[src/rtl/id_ex_stage.sv]
// Decode-to-execute pipeline register with load-use bubbling, branch flush,
// and an FPU req/ack/done handshake that holds the instruction in EX.
module id_ex_stage #(
    parameter int unsigned XLEN       = 32,
    parameter int unsigned REG_ADDR_W = 5,
    parameter int unsigned CTRL_W     = 20
) (
    input  logic                  clk,
    input  logic                  rst,
    input  logic [CTRL_W-1:0]     ctrl_d,
    input  logic                  mem_read_d,
    input  logic                  reg_write_d,
    input  logic                  fpu_reg_write_d,
    input  logic                  fpu_dispatch_d,
    input  logic [XLEN-1:0]       pc_d,
    input  logic [XLEN-1:0]       rd1_d,
    input  logic [XLEN-1:0]       rd2_d,
    input  logic [XLEN-1:0]       imm_d,
    input  logic [REG_ADDR_W-1:0] rs1_d,
    input  logic [REG_ADDR_W-1:0] rs2_d,
    input  logic [REG_ADDR_W-1:0] rd_d,
    input  logic                  valid_d,
    input  logic                  flush_e,
    input  logic                  fpu_ack,
    input  logic                  fpu_done,
    output logic [CTRL_W-1:0]     ctrl_e,
    output logic                  mem_read_e,
    output logic                  reg_write_e,
    output logic                  fpu_reg_write_e,
    output logic                  fpu_dispatch_e,
    output logic [XLEN-1:0]       pc_e,
    output logic [XLEN-1:0]       rd1_e,
    output logic [XLEN-1:0]       rd2_e,
    output logic [XLEN-1:0]       imm_e,
    output logic [REG_ADDR_W-1:0] rs1_e,
    output logic [REG_ADDR_W-1:0] rs2_e,
    output logic [REG_ADDR_W-1:0] rd_e,
    output logic                  valid_e,
    output logic                  fpu_req,
    output logic                  stall_f,
    output logic                  stall_d
);

    typedef enum logic [1:0] {
        IDLE = 2'd0,
        REQ  = 2'd1,
        BUSY = 2'd2,
        DONE = 2'd3
    } fpu_state_t;

    fpu_state_t state;
    logic       lu;
    logic       fpu_hold;
    logic       ex_hold;
    logic       bubble;

    // Hazard detection; register x0 only counts when the load targets the FP file.
    always_comb begin
        lu = valid_e & mem_read_e & valid_d
           & ((rd_e == rs1_d) | (rd_e == rs2_d))
           & ((rd_e != '0) | fpu_reg_write_e);
        fpu_hold = (state != IDLE) | (valid_e & fpu_dispatch_e);
        ex_hold  = fpu_hold & (state != DONE);
        bubble   = flush_e | lu | ~valid_d;
        stall_f  = lu | ex_hold;
        stall_d  = lu | ex_hold;
    end

    // FPU handshake; fpu_req is high exactly while in REQ.
    always_ff @(posedge clk) begin
        if (rst) begin
            state   <= IDLE;
            fpu_req <= 1'b0;
        end else begin
            case (state)
                IDLE: begin
                    if (valid_e & fpu_dispatch_e) begin
                        state   <= REQ;
                        fpu_req <= 1'b1;
                    end
                end
                REQ: begin
                    if (fpu_ack) begin
                        state   <= fpu_done ? DONE : BUSY;
                        fpu_req <= 1'b0;
                    end
                end
                BUSY: begin
                    if (fpu_done) state <= DONE;
                end
                DONE: begin
                    state <= IDLE;
                end
                default: begin
                    state   <= IDLE;
                    fpu_req <= 1'b0;
                end
            endcase
        end
    end

    // EX register: an in-flight FPU op outranks flush since it is older.
    always_ff @(posedge clk) begin
        if (rst || (!ex_hold && bubble)) begin
            ctrl_e          <= '0;
            mem_read_e      <= 1'b0;
            reg_write_e     <= 1'b0;
            fpu_reg_write_e <= 1'b0;
            fpu_dispatch_e  <= 1'b0;
            pc_e            <= '0;
            rd1_e           <= '0;
            rd2_e           <= '0;
            imm_e           <= '0;
            rs1_e           <= '0;
            rs2_e           <= '0;
            rd_e            <= '0;
            valid_e         <= 1'b0;
        end else if (!ex_hold) begin
            ctrl_e          <= ctrl_d;
            mem_read_e      <= mem_read_d;
            reg_write_e     <= reg_write_d;
            fpu_reg_write_e <= fpu_reg_write_d;
            fpu_dispatch_e  <= fpu_dispatch_d;
            pc_e            <= pc_d;
            rd1_e           <= rd1_d;
            rd2_e           <= rd2_d;
            imm_e           <= imm_d;
            rs1_e           <= rs1_d;
            rs2_e           <= rs2_d;
            rd_e            <= rd_d;
            valid_e         <= 1'b1;
        end
    end

endmodule
[config.mk]
export PLATFORM = asap7
export DESIGN_NAME = id_ex_stage
export DESIGN_NICKNAME = d
export VERILOG_FILES = /design/src/rtl/id_ex_stage.sv
export SDC_FILE = /design/constraint.sdc
export NUM_CORES = 1
export LEC_CHECK = 0
export ABC_AREA = 1
export BUFFER_PORTS_ARGS = -buffer_cell BUFx3_ASAP7_75t_R
export CAP_MARGIN = 20
export CORE_MARGIN = 1
export CORE_UTILIZATION = 48
export CORNER = TC
export CTS_CLUSTER_DIAMETER = 40
export DETAILED_ROUTE_END_ITERATION = 6
export GPL_ROUTABILITY_DRIVEN = 0
export HOLD_SLACK_MARGIN = 8.0
export PLACE_DENSITY = 0.89
export SLEW_MARGIN = 20
export SYNTH_ARGS = -nofsm -noshare
export SYNTH_HDL_FRONTEND = slang
export SYNTH_SLANG_ARGS = --single-unit
[constraint.sdc]
# times in ps, capacitances in fF
create_clock -name clk -period 255 [get_ports clk]
set_input_delay 51 -clock clk [delete_from_list [all_inputs] [get_ports clk]]
set_output_delay 51 -clock clk [all_outputs]
set_load 5 [all_outputs]
Word-level counts from Yosys, hierarchy flattened. Index checks and enable logic that the tools add are counted. W data, S select, Z words.

Bits of input ports: 173. Flip-flop bits (word level): 171.

Bitwise operators: 13. Muxes and demuxes: 8. Equal/unequal tests: 9. Reductions and logical operators: 9.

Operator list (number): $eq A5 B5 Y1 (2); $ne A2 B2 Y1 const B (4); $pmux W2 S4 (1); $and A1 B1 Y1 (6); $mux W2 (3); $or A1 B1 Y1 (6); $reduce_and A3 Y1 (2); $reduce_bool A5 Y1 (1); $eq A2 B2 Y1 const B (2); $reduce_bool A2 Y1 (2); $mux W1 (3); $eq A2 B1 Y1 const B (1); $logic_not A2 Y1 (1); $pmux W1 S2 (1); $logic_and A1 B1 Y1 (1); $logic_not A1 Y1 (1); $logic_or A1 B1 Y1 (1); $not A1 Y1 (1).

Logic depth before layout (Yosys ltp).
Depth in word-level cells: 8. Depth in mapped cells: 10. Mapped depth without buffers: 7.

Worst setup path after synthesis. OpenSTA, ideal clock, no wires.

Kind: register to output. Start: register valid_e. End: output stall_f. Arrival time: 272.6 ps. Buffers on the path: 3. Stages on the path, launching flop included: 9. Slack: -68.6 ps. Cell sequence: DFFHQNx1 INVx2 AO21x2 NAND2x2 AND2x4 BUFx4f BUFx2 NAND2x1 BUFx2.

Cells in the longest elaborated chain, start to end: 5. Elaborated cells between the ends (all ways): 8. Those cells by class: bitwise (8).

RTL lines: from (decl) (line 38) `output logic valid_e,`; from (signal assigned) (line 117) `valid_e <= 1'b0;`; from (signal assigned) (line 131) `valid_e <= 1'b1;`; $and A1 B1 Y1 (2 in series) (line 59) `lu = valid_e & mem_read_e & valid_d`; $and A1 B1 Y1 (line 60) `& ((rd_e == rs1_d) | (rd_e == rs2_d))`; $and A1 B1 Y1 (line 61) `& ((rd_e != '0) | fpu_reg_write_e);`; $or A1 B1 Y1 *; to (decl) (line 40) `output logic stall_f,`.

Mark *: on every way between the ends. The rest lies on a longest branch, timed or not.

Final worst setup path.
Start: register rd_e[2]. End: output stall_d.

Cells in the longest elaborated chain, start to end: 5. Elaborated cells between the ends (all ways): 8. Those cells by class: eq/ne (2); bitwise (5); reduce/logical (1).

RTL lines: from (decl) (line 37) `output logic [REG_ADDR_W-1:0] rd_e,`; from (signal assigned) (line 130) `rd_e <= rd_d;`; $eq A5 B5 Y1 (line 60); $or A1 B1 Y1 (line 60); $and A1 B1 Y1 (line 60); $and A1 B1 Y1 * (line 61); $or A1 B1 Y1 * (line 66) `stall_d = lu | ex_hold;`; to (decl) (line 41) `output logic stall_d`.

Marks and branches as above.

==> run summary <==
Post-synth top area share: 34.6%
Num CTS Buffers: 17
Via count of the first global-routing pass: 10322
Die Area: 374 µm²
Status: complete, but fails checks
PwrDens: 10400 nW/µm²
Path category of the worst min-delay check: input pin to register
Wire length of the first global-routing pass: 5430 µm
Overall Global Routing Usage: 11.6%
Net Sw Power: 0.632 mW
Combinational cell fraction of total power: 25.1%
Routed wire length per instance: 2.28 µm
Root buffer cell: BUFx4
Crit path DAT: 295 ps
Most used standard cell by instance count after synthesis: NAND2x1
Commonest cells post-synth: NAND2x1 (174), INVx1 (172), DFFHQNx1 (171)
Internal Power: 1.54 mW
Synthesized netlist cell count: 965
Setup skew after layout: 5.86 ps
Floorplan row count: 63
Final WL: 3730 µm
Kind of critical path: register to output pin
Yosys cell types: 29
IO Count: 344
Endpoint required time on the critical path: 204 ps
Total vias in the final route: 10457
Final period demand of the worst path: 346 ps
Final antenna-violating net count: 0
Fraction of the yosys area taken by sequential cells: 34.6%
Max Slew Vio Count: 0
Number of design-rule violations left by the first detailed-router iteration: 157
Endpoints failing setup: 175
Area used by multi-input combinational logic: 84.2 µm²
Slew @ Worst Pin: 134 ps
Count of unresolved DRC violations after routing: 0
DR pass1 iterations: 4
Final worst-path cycle share: 136%
Hold Path Depth: 4
Element type at the critical path end: output pin
Maximum number of pins on one net before global-route repair: 33
Setup slack of the critical path after layout: -91.0 ps
Maximum fanout along the worst path: 3
Share of layout cells above drive strength 1: 64.6%
Post-Synthesis Cell Area: 144 µm²
Post-detailed-route via-to-cell ratio: 6.39
Mean area per synthesized cell: 0.150 µm²
Primary FF master, synth: DFFHQNx1
Number of storage elements in the synthesis netlist: 171
Failing checks: negative setup slack
Initial core utilization: 49.1%
Post-synthesis to final-layout area growth: 45.2%
Detailed placement HPWL: 2360 µm
CTS tree: built
Worst Setup Start Kind: register
Final Power: 2.17 mW
FF+latch area: 49.9 µm²
Worst-case reg-to-reg path depth: 9
Total Neg Setup Slack: -6821 ps
Most area-hungry cell type in the Yosys netlist: DFFHQNx1
Total nets after synthesis: 1138
Worst relative slew slack: 58.1%
Floorplan Core Area: 294 µm²
Overflow after GRT: 0
Switching share of power: 29.1%
Share of async-settable or async-resettable flops after synthesis: 0%
Highest ir drop seen on vdd: 5.69 mV
Leakage power: 198 nW
Sequential share of power: 38.5%
Final Net Count: 1670
Fill cell total of the finished layout: 952
Number of buffers between clock root and the deepest sink: 2
Die height: 19.3 µm
Dominant cells by area after synthesis: DFFHQNx1 (35%), NOR3x2 (22%), OA21x2 (12%)
Reg2reg setup slack: -49 ps
Final Hold Vio Count: 0
Clock-pin slew on the worst setup and hold paths: 19 ps
Clock latency of the later-clocked register in the worst-skew pair: 86 ps
X dimension of the die: 19.3 µm
Setup repair after global routing missed its margin: true
CTS H-tree depth: 4
Clock sink count: 171
PortBufs: 343
Clock power frac: 36.4%
Synthesis warning total: 1
Number of max-cap violations: 0
Achievable clock frequency: 2890 MHz
Diodes inserted: 0
## layout make-up
| type | instances | area share [%] |
|---|---|---|
| tap | 126 | 1.75 |
| inverter | 176 | 3.77 |
| timing repair buffer | 589 | 27.6 |
| multi-input combinational | 542 | 40.2 |
| clock buffer | 25 | 2.57 |
| sequential | 171 | 23.8 |
| clock inverter | 7 | 0.341 |
## power groups by stage
stage               Clock, mW  Combinational, mW  Sequential, mW
CTS                     0.791              0.521           0.837
global placement            0              0.441           0.864
finish                  0.791              0.545           0.838
floorplan                   0              0.314           0.862
global route            0.814              0.562           0.837
detailed placement          0              0.445           0.864
## critical path: stages, from the launching register on
cell	delay [ps]
DFFHQNx1	65
BUFx3	26
AND4x1	35
AOI21x1	14
OAI21x1	11
BUFx3	22
NAND2x2	12
BUFx6f	22
## metal layers
metal,global-route usage [%],vias to the layer above,wire length [µm]
M1,-,3934,-
M5,3.60,0,208
M6,0,0,0
M7,0,-,0
M2,23.9,5522,1180
M4,5.43,211,495
M3,23.7,790,1850
## stage by stage
stage / utilization, % / instance area (µm²) / std cells / setup slack (ps) / hold slack, ps
floorplan: - / 145 / 965 / -28.8 / 73.9
finish: 71.3 / 210 / 1636 / -91.0 / 11.8
global route: 71.3 / 210 / 1636 / -105 / 8.22
CTS: 69.6 / 204 / 1606 / -90.7 / 8.02
global placement: 61.6 / 181 / 1451 / -17.7 / 63.7
detailed placement: 61.6 / 181 / 1451 / -19.4 / 65.0
## kinds of logic (layout without fill, tap and decap cells)
logic type | count (synthesis) | count (layout) | share of synthesized area, %
DFF | 171 | 171 | 34.6
and+or+nand+nor | 356 | 356 | 40.3
buffers and inverters | 252 | 797 | 11.5
xor gates and xnor gates | 10 | 10 | 1.11
AOI/OAI and AO/OA | 176 | 176 | 12.5
## path summary, 6_finish.rpt
path / from / end
worst min register to register: rd1_e[7] / rd1_e[7]
worst min-delay path: rd1_d[27] / rd1_e[27]
worst max register to register: rd_e[4] / ctrl_e[18]
worst max-delay path: rd_e[2] / stall_d
## sequential cells by signal (all words and copies together) (netlist names)
name	cells
ctrl_e	20
fpu_dispatch_e	1
fpu_reg_write_e	1
fpu_req	1
imm_e	32
mem_read_e	1
pc_e	32
rd1_e	32
rd2_e	32
rd_e	5
reg_write_e	1
rs1_e	5
rs2_e	5
state	2
valid_e	1
## cells in the final DEF, fill, tap and decap left out, types with 4 or more instances in the layout
master      n
BUFx2     139
NOR3x2    158
INVx5       4
DFFHQNx1  171
AOI21x1     4
INVx1     166
NAND2x1   173
BUFx12f    23
BUFx6f     51
XOR2x2      9
INVx2       7
OA21x2    168
NOR3x1     11
BUFx3     370
BUFx10     21
BUFx24      4
## repair_timing
action | 4_1_cts | 5_1_grt
gates cloned | 8 | 0
resized for setup | 102 | 32
setup buffers | 6 | 5
endpoints found under the hold margin | 110 | 28
setup endpoints to repair | 174 | 178
hold buffers | 111 | 28
pin swaps | 3 | 2
Note: power is estimated with default switching activity, not from simulation.
